$ cat config.mk
export PLATFORM = asap7
export DESIGN_NAME = serial_cmd_initiator
export DESIGN_NICKNAME = d
export VERILOG_FILES = /design/src/rtl/serial_cmd_pkg.sv /design/src/rtl/serial_frame_xor.sv /design/src/rtl/serial_cmd_initiator.sv
export SDC_FILE = /design/constraint.sdc
export NUM_CORES = 1
export LEC_CHECK = 0
export BUFFER_PORTS_ARGS = -buffer_cell BUFx2_ASAP7_75t_R
export CAP_MARGIN = 10
export CORE_UTILIZATION = 45
export CORNER = TC
export CTS_CLUSTER_SIZE = 12
export DETAILED_ROUTE_END_ITERATION = 10
export PLACE_DENSITY = 0.72
export SLEW_MARGIN = 10
export SYNTH_ARGS = -nofsm -noshare
export SYNTH_HDL_FRONTEND = slang
export SYNTH_SLANG_ARGS = --single-unit
$ cat constraint.sdc
# times in ps, capacitances in fF
create_clock -name clk -period 450 [get_ports clk]
set_clock_uncertainty 20 [all_clocks]
set_input_delay 67.5 -clock clk [delete_from_list [all_inputs] [get_ports clk]]
set_output_delay 67.5 -clock clk [all_outputs]
set_load 2 [all_outputs]
$ cat src/rtl/serial_cmd_pkg.sv
// Shared constants and state encodings for the serial command initiator
// and the command processor it talks to.
package serial_cmd_pkg;

  localparam logic [7:0] CMD_SOF   = 8'hA5;
  localparam logic [7:0] RSP_SOF   = 8'h5A;
  localparam logic [7:0] CMD_READ  = 8'h01;
  localparam logic [7:0] CMD_WRITE = 8'h02;
  localparam logic [7:0] STATUS_OK = 8'h00;

  localparam logic [1:0] RSP_ERR_OK      = 2'd0;
  localparam logic [1:0] RSP_ERR_CHK     = 2'd1;
  localparam logic [1:0] RSP_ERR_TIMEOUT = 2'd2;

  localparam int CMD_FRAME_LEN = 5;
  localparam int RSP_FRAME_LEN = 4;

  typedef enum logic [2:0] {
    ST_IDLE,
    ST_TX_LOAD,
    ST_TX_WAIT,
    ST_RX_WAIT,
    ST_RX_BYTE,
    ST_DONE
  } initiator_state_t;

endpackage

$ cat src/rtl/serial_frame_xor.sv
// Running XOR accumulator used to build and verify frame checksums.
module serial_frame_xor (
  input  logic       clk,
  input  logic       rst,
  input  logic       clear,
  input  logic       enable,
  input  logic [7:0] data,
  output logic [7:0] acc
);

  always_ff @(posedge clk or posedge rst) begin
    if (rst) begin
      acc <= 8'h00;
    end else if (clear) begin
      acc <= 8'h00;
    end else if (enable) begin
      acc <= acc ^ data;
    end
  end

endmodule

$ cat src/rtl/serial_cmd_initiator.sv
// Host-side master: serialises a register request into a 5-byte command frame
// over a quick_rs232 byte interface and checks the 4-byte response frame.
module serial_cmd_initiator #(
  parameter int unsigned TIMEOUT_CYCLES = 10000000,
  parameter logic [7:0]  CMD_SOF        = serial_cmd_pkg::CMD_SOF,
  parameter logic [7:0]  RSP_SOF        = serial_cmd_pkg::RSP_SOF
) (
  input  logic       clk,
  input  logic       rst,
  input  logic       req_valid,
  input  logic       req_write,
  input  logic [7:0] req_addr,
  input  logic [7:0] req_wdata,
  output logic       req_ready,
  output logic       rsp_valid,
  output logic [7:0] rsp_status,
  output logic [7:0] rsp_rdata,
  output logic [1:0] rsp_err,
  output logic [7:0] tx_data,
  output logic       tx_data_ready,
  input  logic       tx_data_copied,
  input  logic       tx_busy,
  input  logic [7:0] rx_data,
  input  logic       rx_byte_received,
  output logic       rx_read
);
  import serial_cmd_pkg::*;

  localparam logic [31:0] TIMEOUT_LAST = 32'(TIMEOUT_CYCLES - 1);

  initiator_state_t state, state_n;
  logic [2:0]  byte_idx, byte_idx_n;
  logic [1:0]  rx_idx, rx_idx_n;
  logic        req_write_q, req_write_n;
  logic [7:0]  req_addr_q, req_addr_n;
  logic [7:0]  req_wdata_q, req_wdata_n;
  logic [7:0]  rx_byte_q, rx_byte_n;
  logic [7:0]  rx_status_q, rx_status_n;
  logic [7:0]  rx_rdata_q, rx_rdata_n;
  logic [31:0] tmo_cnt, tmo_cnt_n;
  logic        rx_prev;
  logic [7:0]  tx_data_n;
  logic        tx_data_ready_n, rx_read_n, rsp_valid_n;
  logic [7:0]  rsp_status_n, rsp_rdata_n;
  logic [1:0]  rsp_err_n;
  logic        xor_clear, xor_en;
  logic [7:0]  xor_data, xor_acc;
  logic [7:0]  frame_byte;
  logic        rx_rise;

  serial_frame_xor u_xor (
    .clk    (clk),
    .rst    (rst),
    .clear  (xor_clear),
    .enable (xor_en),
    .data   (xor_data),
    .acc    (xor_acc)
  );

  assign rx_rise   = rx_byte_received & ~rx_prev;
  assign req_ready = (state == ST_IDLE);

  // The checksum slot sends the accumulator, which by then holds bytes 0..3.
  always_comb begin
    case (byte_idx)
      3'd0:    frame_byte = CMD_SOF;
      3'd1:    frame_byte = req_write_q ? CMD_WRITE : CMD_READ;
      3'd2:    frame_byte = req_addr_q;
      3'd3:    frame_byte = req_wdata_q;
      default: frame_byte = xor_acc;
    endcase
  end

  always_ff @(posedge clk or posedge rst) begin
    if (rst) begin
      state         <= ST_IDLE;
      byte_idx      <= 3'd0;
      rx_idx        <= 2'd0;
      req_write_q   <= 1'b0;
      req_addr_q    <= 8'h00;
      req_wdata_q   <= 8'h00;
      rx_byte_q     <= 8'h00;
      rx_status_q   <= 8'h00;
      rx_rdata_q    <= 8'h00;
      tmo_cnt       <= 32'd0;
      rx_prev       <= 1'b0;
      tx_data       <= 8'h00;
      tx_data_ready <= 1'b0;
      rx_read       <= 1'b0;
      rsp_valid     <= 1'b0;
      rsp_status    <= 8'h00;
      rsp_rdata     <= 8'h00;
      rsp_err       <= RSP_ERR_OK;
    end else begin
      state         <= state_n;
      byte_idx      <= byte_idx_n;
      rx_idx        <= rx_idx_n;
      req_write_q   <= req_write_n;
      req_addr_q    <= req_addr_n;
      req_wdata_q   <= req_wdata_n;
      rx_byte_q     <= rx_byte_n;
      rx_status_q   <= rx_status_n;
      rx_rdata_q    <= rx_rdata_n;
      tmo_cnt       <= tmo_cnt_n;
      rx_prev       <= rx_byte_received;
      tx_data       <= tx_data_n;
      tx_data_ready <= tx_data_ready_n;
      rx_read       <= rx_read_n;
      rsp_valid     <= rsp_valid_n;
      rsp_status    <= rsp_status_n;
      rsp_rdata     <= rsp_rdata_n;
      rsp_err       <= rsp_err_n;
    end
  end

  always_comb begin
    state_n         = state;
    byte_idx_n      = byte_idx;
    rx_idx_n        = rx_idx;
    req_write_n     = req_write_q;
    req_addr_n      = req_addr_q;
    req_wdata_n     = req_wdata_q;
    rx_byte_n       = rx_byte_q;
    rx_status_n     = rx_status_q;
    rx_rdata_n      = rx_rdata_q;
    tmo_cnt_n       = tmo_cnt;
    tx_data_n       = tx_data;
    tx_data_ready_n = tx_data_ready;
    rx_read_n       = 1'b0;
    rsp_valid_n     = 1'b0;
    rsp_status_n    = rsp_status;
    rsp_rdata_n     = rsp_rdata;
    rsp_err_n       = rsp_err;
    xor_clear       = 1'b0;
    xor_en          = 1'b0;
    xor_data        = frame_byte;

    case (state)
      ST_IDLE: begin
        if (rx_rise) rx_read_n = 1'b1;
        if (req_valid) begin
          req_write_n = req_write;
          req_addr_n  = req_addr;
          req_wdata_n = req_write ? req_wdata : 8'h00;
          byte_idx_n  = 3'd0;
          rx_idx_n    = 2'd0;
          rx_status_n = 8'h00;
          rx_rdata_n  = 8'h00;
          xor_clear   = 1'b1;
          state_n     = ST_TX_LOAD;
        end
      end

      ST_TX_LOAD: begin
        if (!tx_busy) begin
          tx_data_n       = frame_byte;
          tx_data_ready_n = 1'b1;
          xor_en          = (byte_idx != 3'd4);
          state_n         = ST_TX_WAIT;
        end
      end

      ST_TX_WAIT: begin
        if (tx_data_copied) begin
          tx_data_ready_n = 1'b0;
          if (byte_idx == 3'd4) begin
            tmo_cnt_n = 32'd0;
            xor_clear = 1'b1;
            state_n   = ST_RX_WAIT;
          end else begin
            byte_idx_n = byte_idx + 3'd1;
            state_n    = ST_TX_LOAD;
          end
        end
      end

      // Timeout is checked first so it wins over a byte arriving the same cycle.
      ST_RX_WAIT: begin
        if (tmo_cnt == TIMEOUT_LAST) begin
          rsp_err_n    = RSP_ERR_TIMEOUT;
          rsp_status_n = rx_status_q;
          rsp_rdata_n  = rx_rdata_q;
          rsp_valid_n  = 1'b1;
          state_n      = ST_DONE;
        end else begin
          if (tmo_cnt != 32'hFFFF_FFFF) tmo_cnt_n = tmo_cnt + 32'd1;
          if (rx_rise) begin
            rx_byte_n = rx_data;
            rx_read_n = 1'b1;
            state_n   = ST_RX_BYTE;
          end
        end
      end

      ST_RX_BYTE: begin
        xor_data = rx_byte_q;
        state_n  = ST_RX_WAIT;
        case (rx_idx)
          2'd0: begin
            if (rx_byte_q == RSP_SOF) begin
              xor_en   = 1'b1;
              rx_idx_n = 2'd1;
            end
          end
          2'd1: begin
            rx_status_n = rx_byte_q;
            xor_en      = 1'b1;
            rx_idx_n    = 2'd2;
          end
          2'd2: begin
            rx_rdata_n = rx_byte_q;
            xor_en     = 1'b1;
            rx_idx_n   = 2'd3;
          end
          default: begin
            rsp_err_n    = (rx_byte_q == xor_acc) ? RSP_ERR_OK : RSP_ERR_CHK;
            rsp_status_n = rx_status_q;
            rsp_rdata_n  = rx_rdata_q;
            rsp_valid_n  = 1'b1;
            state_n      = ST_DONE;
          end
        endcase
      end

      ST_DONE: begin
        state_n = ST_IDLE;
      end

      default: begin
        state_n = ST_IDLE;
      end
    endcase
  end

endmodule

==> summary.txt, run 1 <==
Clock tree
  • CTS tree: built
  • Root buf cell: BUFx4
  • # H-tree levels: 4
  • Post-CTS resize count: 0
  • Clock slew at reported path FFs: about 15 ps
  • Number of buffers created by CTS: 17
  • Clock tree sinks: 119
  • CTS Buffer Depth: 2
  • Worst skew pair latency: 84 ps

Placed design
  • Placed inst area: about 110 um^2
  • DP Worst Slack: roughly 46 ps
  • GP Congestion: 0.5787
  • Port bufs: 60
  • Cell Count Post-Placement: 971
  • Post-DP HPWL: roughly 1400 um

Worst setup path
  • Worst endpoint data arrival time: between 400 and 500 ps
  • Required time worst endpoint: 493 ps
  • Critical R2R Launch: tmo_cnt[0]$_DFFE_PP0P_
  • Startpoint types: register
  • Reg-to-reg endpoint: tmo_cnt[20]$_DFFE_PP0P_
  • WP buf/inv: 0
  • Critical Path Max Stage Delay: 77 ps
  • Top Family by Delay on Critical Path: simple AND/OR/NAND/NOR gates
  • WS Path Type: register to register
  • CP max FO: 9
  • CP startpoint: tmo_cnt[0]$_DFFE_PP0P_
  • Reg2reg setup slack: 37 ps
  • Cell mode on critical path: OR5x1
  • Crit-path slowest cell: DFFASRHQNx1
  • Worst R2R Path Depth: 6
  • CP cell instances: OR5x1 > OR5x1 > OR2x2 > NOR2x1 > OA31x2 > OA21x2
  • CP endpoint kind: register

Die
  • Die X: 16.95 um
  • Placeable core area: 221.3 um^2
  • Starting Density: 0.4543
  • Die area: 287.2 um^2
  • Rows: 55
  • Die height: around 17 um
  • Io pins: a little over 60

Route
  • Via count: about 7300
  • Routed Antenna Nets: 0
  • Post-route DRC violation count: 0
  • Drt first pass iters: 4
  • Final wirelength: 2031 um
  • Vias per cell: ~7
  • DR WL/cell: between 1.5 and 2 um
  • DRT iter0 DRCs: 174

Synthesis
  • Cell Area, Synth: 100.5 um^2
  • Post-Synthesis Cells: 711
  • Sequential element share of the synthesized area: 0.4487
  • Average size of a mapped cell: approximately 0.14 um^2
  • YS warnings: 1
  • Library cells used by synthesis: 30
  • #FFs+latches synth: between 100 and 150

Timing
  • Slew @ Worst Pin: between 200 and 250 ps
  • RSZ-0062 raised after global routing: no
  • Final setup vio count: 0
  • Slew headroom: 0.3146
  • Minimum setup slack in the final design: 36.99 ps
  • Period utilization: 0.9178
  • Min cycle time layout: around 410 ps
  • Max-slew violation count: 0
  • Min Hold Slack: -1.930 ps
  • Setup_tns: 0 ps
  • Final Hold Viols: 4
  • Maximum clock rate: between 2000 and 2500 MHz

Flow run
  • Max Cap Violations: 0

Final layout
  • Post-route cell area: 119.0 um^2
  • Post-layout net count: 938
  • # diodes: 0
  • Area Growth Syn to Fin: 18.36%
  • Filler cells: 1165
  • Fin cells: 1030
  • Fraction of layout cells with a size suffix above 1: 0.3109

Run status
  • Violated checks: hold timing
  • Status: finished, violations left

Global routing
  • Vias in the first global route: approximately 6500
  • GRT Total Usage: 0.08843
  • Grt ovf: 0
  • Largest net degree at the start of global routing: 63
  • Global-route wire length before repair: 3263 um

Hold path
  • Worst min path class: primary input to asynchronous set/reset pin

Power
  • P_leak: 89.92 nW
  • VDD IR-drop max: 3373 uV
  • Pwr Total: 1.278 mW
  • Power Density: roughly 11000 nW/um^2
cells by family after synthesis:
family,after synthesis,synth area share
AO/OA/AOI/OAI,232,0.2607
XOR/XNOR,9,0.01436
buffers and inverters,129,0.07062
flip-flops,119,0.4487
other,1,0.0004350
AND/OR/NAND/NOR,221,0.2052
Yosys cell counts (all sizes together):
| cell type | number | area, um^2 |
|---|---|---|
| DFFASRHQN | 119 | 45.11 |
| INV | 83 | 3.630 |
| AO21 | 65 | 5.686 |
| OA21 | 59 | 6.022 |
| BUF | 46 | 3.470 |
| OR3 | 37 | 3.237 |
| AOI21 | 35 | 4.082 |
| NOR2 | 35 | 3.062 |
| NAND2 | 29 | 2.537 |
| OR2 | 26 | 2.274 |
| OA211 | 24 | 2.799 |
| AND4 | 22 | 2.245 |
| AND3 | 20 | 1.750 |
| OAI21 | 20 | 2.333 |
| AND2 | 19 | 1.662 |
| OR4 | 11 | 1.123 |
| AND5 | 9 | 1.050 |
| OR5 | 9 | 1.050 |
| XOR2 | 9 | 1.443 |
| AOI211 | 8 | 1.400 |
| OA31 | 7 | 1.531 |
| AO221 | 6 | 0.8748 |
| NOR3 | 4 | 0.6415 |
| AO31 | 3 | 0.6998 |
| OAI22 | 3 | 0.4374 |
| AOI221 | 1 | 0.2041 |
| OA33 | 1 | 0.1458 |
| TIEHI | 1 | 0.04374 |
report_power, final:
part / total [mW] / switching [mW] / internal, mW
logic: 0.482 / 0.248 / 0.234
registers: 0.454 / 0.0877 / 0.366
clock network: 0.342 / 0.145 / 0.197
total: 1.28 / 0.481 / 0.797
routing by layer:
metal | routed length (um) | track usage | vias to the layer above | share of wire
M1 | - | - | 2762 | -
M2 | 794 | 0.2185 | 4041 | 0.39
M3 | 975 | 0.1679 | 432 | 0.48
M4 | 213 | 0.02612 | 45 | 0.10
M5 | 48 | 0.02365 | 2 | 0.024
M6 | 0 | 0 | 0 | 0
M7 | 0 | 0 | - | 0
flip-flops by register name, indices dropped and copies added (netlist names):
name and flops:
byte_idx 3, req_addr_q 8, req_wdata_q 8, req_write_q 1, rsp_err 2, rsp_rdata 8, rsp_status 8, rsp_valid 1
rx_byte_q 8, rx_idx 2, rx_prev 1, rx_rdata_q 8, rx_read 1, rx_status_q 8, state 3, tmo_cnt 32
tx_data 8, tx_data_ready 1, u_xor.acc 8
cell usage in the layout, fill, tap and decap left out, types with 16 or more instances in the layout:
master       count
OA21x2          59
OA211x2         24
AO21x1          65
AOI21x1         35
AND4x1          22
OR2x2           26
INVx1           82
OAI21x1         20
BUFx2           88
NAND2x1         29
NOR2x1          35
TIEHIx1        119
BUFx3           16
OR3x1           37
AND2x2          19
AND3x1          20
BUFx10          18
DFFASRHQNx1    119
layout make-up:
class,instances,area [um^2],share of cell area
Tap cell,110,3.208,0.02695
Multi-Input combinational cell,462,48.29,0.4058
Sequential cell,119,45.11,0.3791
Timing Repair Buffer,105,8.034,0.06751
Inverter,83,3.660,0.03075
Clock inverter,11,1.473,0.01237
Tie cell,119,5.205,0.04374
Clock buffer,21,4.024,0.03382
what timing repair did:
| item | CTS | global route |
|---|---|---|
| endpoints found under the hold margin | 18 | 6 |
| hold buffers | 21 | 6 |
| setup buffers | 0 | 0 |
stage by stage:
step | hold slack [ps] | utilization
final | -1.930 | 0.5377
after global routing | 1.221 | 0.5377
after CTS | 0.2405 | 0.5357
after detailed placement | 36.78 | 0.5040
after global placement | 36.55 | 0.5040
after floorplan | 34.68 | -
worst max-delay path by stage:
stage,slack (ps),endpoint,cells past startpoint
global route,27,tmo_cnt[11]$_DFFE_PP0P_,6
finish,37,tmo_cnt[20]$_DFFE_PP0P_,6
global placement,50,tmo_cnt[20]$_DFFE_PP0P_,6
CTS,40,tmo_cnt[20]$_DFFE_PP0P_,6
floorplan,43,byte_idx[0]$_DFFE_PP0P_,1
detailed placement,46,tmo_cnt[19]$_DFFE_PP0P_,6
Note: power is estimated with default switching activity, not from simulation.
==> run 2: changes to the inputs <==
- CTS_BUF_LIST: default -> BUFx16f_ASAP7_75t_R
==> summary.txt, run 2 (same netlist as run 1, synthesis figures left out) <==
Timing
  • Min cycle time layout: 412.2 ps (-0.7796 ps)
  • Period utilization: 0.9161 (-0.001732)
  • Setup_tns: 0 ps (unchanged)
  • RSZ-0062 raised after global routing: no
  • Maximum clock rate: 2426 MHz (+0.19%)
  • Max-slew violation count: 0 (unchanged)
  • Final setup vio count: 0 (unchanged)
  • Slew @ Worst Pin: 219.4 ps (+0.04846 ps)
  • Final Hold Viols: 0 (-4)
  • Slew headroom: 0.3144 (about the same)

Run status
  • Status: complete, no violations

Final layout
  • Post-layout net count: 912 (-2.8%)
  • Filler cells: 1153 (-1.0%)
  • Area of the multi-input gates: 48.29 um^2 (unchanged)
  • Area Growth Syn to Fin: 18.11%
  • # diodes: 0 (unchanged)
  • Finished Core Util: 0.5366 (-0.001120)
  • Fraction of layout cells with a size suffix above 1: 0.2897 (-0.02116)
  • Storage cell area: 45.11 um^2 (unchanged)
  • Largest Register: tmo_cnt
  • Commonest cells after routing, fill and taps aside: DFFASRHQNx1 (119), TIEHIx1 (119), INVx1 (83)
  • Max FFs per register: 32 (unchanged)

Route
  • Post-route DRC violation count: 0 (unchanged)
  • Drt first pass iters: 4 (unchanged)
  • Via count: 7311 (+0.40%)
  • DRT iter0 DRCs: 152 (-13%)
  • DR WL/cell: 2.027 um (+2.8%)
  • Vias per cell: 7.282 (+3.0%)
  • Routed Antenna Nets: 0 (unchanged)
  • Final wirelength: 2035 um (+0.20%)

Worst setup path
  • WS Path Type: register to register
  • Worst endpoint data arrival time: 430 ps (-26 ps)
  • CP endpoint kind: register
  • Startpoint types: register
  • Required time worst endpoint: 468 ps (-25 ps)
  • CP max FO: 9 (unchanged)

Die
  • Rows: 55 (unchanged)
  • Io pins: 61 (unchanged)
  • Die area: 287.2 um^2 (unchanged)
  • Starting Density: 0.4543 (unchanged)
  • Die X: 16.95 um (unchanged)
  • Placeable core area: 221.3 um^2 (unchanged)
  • Die height: 16.95 um (unchanged)

Power
  • Pwr Total: 1.374 mW (+7.6%)
  • Power Density: 11570 nW/um^2 (+7.8%)
  • P_leak: 91.07 nW (+1.3%)
  • VDD IR-drop max: 5622 uV (+67%)

Clock tree
  • # H-tree levels: 4 (unchanged)
  • CTS tree: built
  • Clock tree sinks: 119 (unchanged)
  • Worst skew pair latency: 61 ps (-22 ps)
  • Post-CTS resize count: 0 (unchanged)
  • Post-CTS Hold Buffers: 1 (-95%)
  • Root buf cell: BUFx16f
  • Post-CTS Setup Bufs: 0 (unchanged)
  • Clock slew at reported path FFs: 12 ps (-3 ps)
  • Number of buffers created by CTS: 17 (unchanged)
  • CTS Buffer Depth: 2 (unchanged)

Flow run
  • Max Cap Violations: 0 (unchanged)

Global routing
  • M3 Usage GRT: 0.1671 (-0.0007382)
  • Vias in the first global route: 6440 (-0.94%)
  • Global-route wire length before repair: 3254 um (-0.28%)
  • Routing usage on M2: 0.2171 (-0.001386)
  • Most Used Layer, Global Route: M2
  • GRT Total Usage: 0.08828 (-0.0001527)
  • Global-route M4 utilization: 0.02777 (+0.001650)
  • Largest net degree at the start of global routing: 63 (unchanged)
  • Grt ovf: 0 (unchanged)

Placed design
  • Port bufs: 60 (unchanged)
  • Post-DP HPWL: 1445 um (unchanged)
  • GP Congestion: 0.5787 (unchanged)

Hold path
  • Worst min path class: primary input to register
[run 2: changes by cell type in the layout (fill, tap and decap cells not counted)]
cell | previous run | this run
BUFx2 | 88 | 61
BUFx16f | 0 | 17
BUFx8 | 1 | 0
INVx1 | 82 | 83
BUFx4 | 1 | 0
INVx2 | 0 | 3
BUFx10 | 18 | 0
[run 2: power by group]
group / switching, mW / internal [mW] / total, mW
clock: 0.167 / 0.273 / 0.440
sequential: 0.0886 / 0.367 / 0.456
combinational: 0.247 / 0.232 / 0.479
[run 2: final timing paths]
| check | depth (start not counted) | start | slack (ps) | end |
|---|---|---|---|---|
| setup / recovery | 6 | tmo_cnt[0]$_DFFE_PP0P_ | 38 | tmo_cnt[20]$_DFFE_PP0P_ |
| max in group asynchronous | 3 | rst | 250 | rx_byte_q[5]$_DFFE_PP0P_ |
| hold reg to reg | 1 | rx_rdata_q[1]$_DFFE_PP0P_ | 37 | rx_rdata_q[1]$_DFFE_PP0P_ |
| hold / removal | 3 | req_addr[5] | 9 | req_addr_q[5]$_DFFE_PP0P_ |
| setup reg to reg | 6 | tmo_cnt[0]$_DFFE_PP0P_ | 38 | tmo_cnt[20]$_DFFE_PP0P_ |
| min in group asynchronous | 2 | rst | 24 | rsp_rdata[5]$_DFFE_PP0P_ |
[run 2: routing by layer]
| layer | share of wire | wire length [um] |
|---|---|---|
| M2 | 0.39 | 795 |
| M3 | 0.48 | 972 |
| M4 | 0.11 | 217 |
| M5 | 0.024 | 49 |
| M6 | 0 | 0 |
| M7 | 0 | 0 |
[run 2: stage by stage]
stage          worst slack, ps  cell area (um^2)  hold WS [ps]  instances
6_report                 37.77             118.8         8.678       1004
5_1_grt                  28.44             118.8         5.393       1004
4_1_cts                  40.64             118.8         5.605       1004
3_5_place_dp             45.98             111.5         36.78        971
3_3_place_gp             50.02             111.5         36.55        971
2_1_floorplan            43.44             105.7         34.68        829
[run 2: worst max-delay path, stage by stage, from the launching register on]
cell	delay [ps]
DFFASRHQNx1	76
OR5x1	60
OR5x1	75
OR2x2	47
NOR2x1	46
OA31x2	43
OA21x2	21
[run 2: final cells by class]
class                   instances  area share
clock buffers                  17     0.04592
clock inverters                15     0.01424
well taps                     110     0.02701
multi-input cells             462      0.4066
repair buffers                 79     0.05169
flip-flops and latches        119      0.3799
tie cells                     119     0.04383
inverters                      83     0.03082
==> run 3: changes to the inputs <==
- clock period: 450 -> 400 ps (I/O delays scaled with it)
==> summary.txt, run 3 (same netlist as run 1, synthesis figures left out) <==
Worst setup path
  • CP cell instances: OR5x1 > OR5x1 > BUFx3 > OR5x1 > AOI21x1 > AND4x1 > OR2x2
  • Top Family by Delay on Critical Path: simple AND/OR/NAND/NOR gates
  • Required time worst endpoint: 420 ps (-48 ps)
  • Critical Path Max Stage Delay: 66 ps (-10 ps)
  • Cell mode on critical path: OR5x1
  • CP endpoint kind: register
  • Startpoint types: register
  • Worst R2R Path Depth: 7 (+1)
  • Worst endpoint data arrival time: 409 ps (-21 ps)
  • WS Path Type: register to register
  • WP buf/inv: 1 (+1)
  • Crit-path slowest cell: DFFASRHQNx1
  • WP depth: 7 (+1)
  • CP max FO: 5 (-4)

Final layout
  • Filler cells: 1164 (+0.95%)
  • Largest Register: tmo_cnt
  • Finished Core Util: 0.5430 (+0.006390)
  • Post-layout net count: 929 (+1.9%)
  • Area Growth Syn to Fin: 19.52%
  • Fraction of layout cells with a size suffix above 1: 0.3052 (+0.01545)
  • # diodes: 0 (unchanged)
  • Fin cells: 1021 (+1.7%)
  • Max FFs per register: 32 (unchanged)
  • Commonest cells after routing, fill and taps aside: DFFASRHQNx1 (119), TIEHIx1 (119), INVx1 (82)

Die
  • Io pins: 61 (unchanged)
  • Die height: 16.95 um (unchanged)
  • Die X: 16.95 um (unchanged)
  • Rows: 55 (unchanged)
  • Starting Density: 0.4543 (unchanged)
  • Placeable core area: 221.3 um^2 (unchanged)
  • Die area: 287.2 um^2 (unchanged)

Timing
  • Slew @ Worst Pin: 202.2 ps (-17.18 ps)
  • Period utilization: 0.9734 (+0.05730)
  • Setup_tns: 0 ps (unchanged)
  • Final setup vio count: 0 (unchanged)
  • Maximum clock rate: 2568 MHz (+5.9%)
  • Max-slew violation count: 0 (unchanged)
  • Slew headroom: 0.3681 (+0.05369)
  • RSZ-0062 raised after global routing: no
  • Final Hold Viols: 0 (unchanged)
  • Min cycle time layout: 389.4 ps (-22.88 ps)

Clock tree
  • Clock slew at reported path FFs: 13 ps (about the same)
  • CTS Buffer Depth: 2 (unchanged)
  • Root buf cell: BUFx16f
  • CTS tree: built
  • # H-tree levels: 4 (unchanged)
  • Clock tree sinks: 119 (unchanged)
  • Worst skew pair latency: 62 ps (about the same)
  • Number of buffers created by CTS: 17 (unchanged)
  • Post-CTS Setup Bufs: 0 (unchanged)

Global routing
  • GRT Total Usage: 0.08761 (-0.0006677)
  • Global-route wire length before repair: 3250 um (-0.12%)
  • Largest net degree at the start of global routing: 55 (-13%)
  • Vias in the first global route: 6424 (-0.25%)
  • Grt ovf: 0 (unchanged)

Power
  • VDD IR-drop max: 6116 uV (+8.8%)
  • P_leak: 93.80 nW (+3.0%)
  • Power Density: 12970 nW/um^2 (+12%)

Placed design
  • Cell Count Post-Placement: 984 (+1.3%)
  • Port bufs: 60 (unchanged)
  • Post-DP HPWL: 1491 um (+3.2%)
  • GP Congestion: 0.5623 (-2.8%)

Hold path
  • Worst min path class: primary input to register
  • Hold Crit Depth: 2 (-1)

Run status
  • Status: complete, no violations

Flow run
  • Max Cap Violations: 0 (unchanged)

Route
  • Vias per cell: 7.219 (-0.86%)
  • Drt first pass iters: 4 (unchanged)
  • Routed Antenna Nets: 0 (unchanged)
  • DRT iter0 DRCs: 202 (+33%)
  • M3 WL: 996 um (+2.5%)
  • Routed wl M4: 226 um (+4.1%)
  • DR WL/cell: 2.000 um (-1.3%)
  • Post-route DRC violation count: 0 (unchanged)
  • Via count: 7371 (+0.82%)
  • Wl on M2: 782 um (-1.6%)
  • Final wirelength: 2042 um (+0.34%)
[run 3: layout make-up]
class                   instances  area, um^2  area share
clock buffers                  17       5.453     0.04538
clock inverters                15       1.502     0.01250
inverters                      83       3.660     0.03045
multi-input cells             462       48.35      0.4023
flip-flops and latches        119       45.11      0.3754
well taps                     110       3.208     0.02669
tie cells                     119       5.205     0.04331
repair buffers                 96       7.684     0.06394
[run 3: report_power, final]
part | switching, mW | leakage, nW | internal [mW]
Sequential | 0.0895 | 19.2 | 0.413
Combinational | 0.290 | 64.4 | 0.272
Clock | 0.187 | 10.2 | 0.307
[run 3: worst paths after layout]
path                                            from                   endpoint  slack, ps
setup / recovery              tmo_cnt[3]$_DFFE_PP0P_    tmo_cnt[29]$_DFFE_PP0P_         11
hold / removal                      rx_byte_received          rx_prev$_DFF_PP0_          2
setup reg to reg              tmo_cnt[3]$_DFFE_PP0P_    tmo_cnt[29]$_DFFE_PP0P_         11
hold reg to reg            rx_rdata_q[1]$_DFFE_PP0P_  rx_rdata_q[1]$_DFFE_PP0P_         37
max in group asynchronous                        rst   rx_byte_q[7]$_DFFE_PP0P_        237
min in group asynchronous                        rst   rsp_rdata[6]$_DFFE_PP0P_          7
[run 3: per-layer routing]
metal | global-route usage | share of wire
M7 | 0 | 0
M2 | 0.2154 | 0.38
M5 | 0.01738 | 0.017
M3 | 0.1685 | 0.49
M4 | 0.03011 | 0.11
M6 | 0 | 0
[run 3: metrics by stage]
stage / total power [mW] / instance area (um^2) / setup slack (ps) / hold WS (ps)
after floorplan: 0.9805 / 105.7 / 0.9413 / 29.62
after global placement: 1.059 / 112.8 / 15.27 / 36.69
after detailed placement: 1.067 / 112.8 / 9.771 / 37.29
after CTS: 1.561 / 120.0 / 3.111 / 1.415
after global routing: 1.607 / 120.2 / 1.967 / 0.3060
final: 1.558 / 120.2 / 10.65 / 1.703
[run 3: worst reg2reg max path: cells and delay by family, from the launching register on]
family                 cells  stage delay (ps)
and+or+nand+nor            5              228
DFF                        1               66
buffers and inverters      1               31
AOI/OAI and AO/OA          1               23
[run 3: timing repair]
item	4_1_cts	5_1_grt
resized for setup	0	1
hold buffers	3	2
setup endpoints to repair	0	7
hold endpoints to repair	3	2
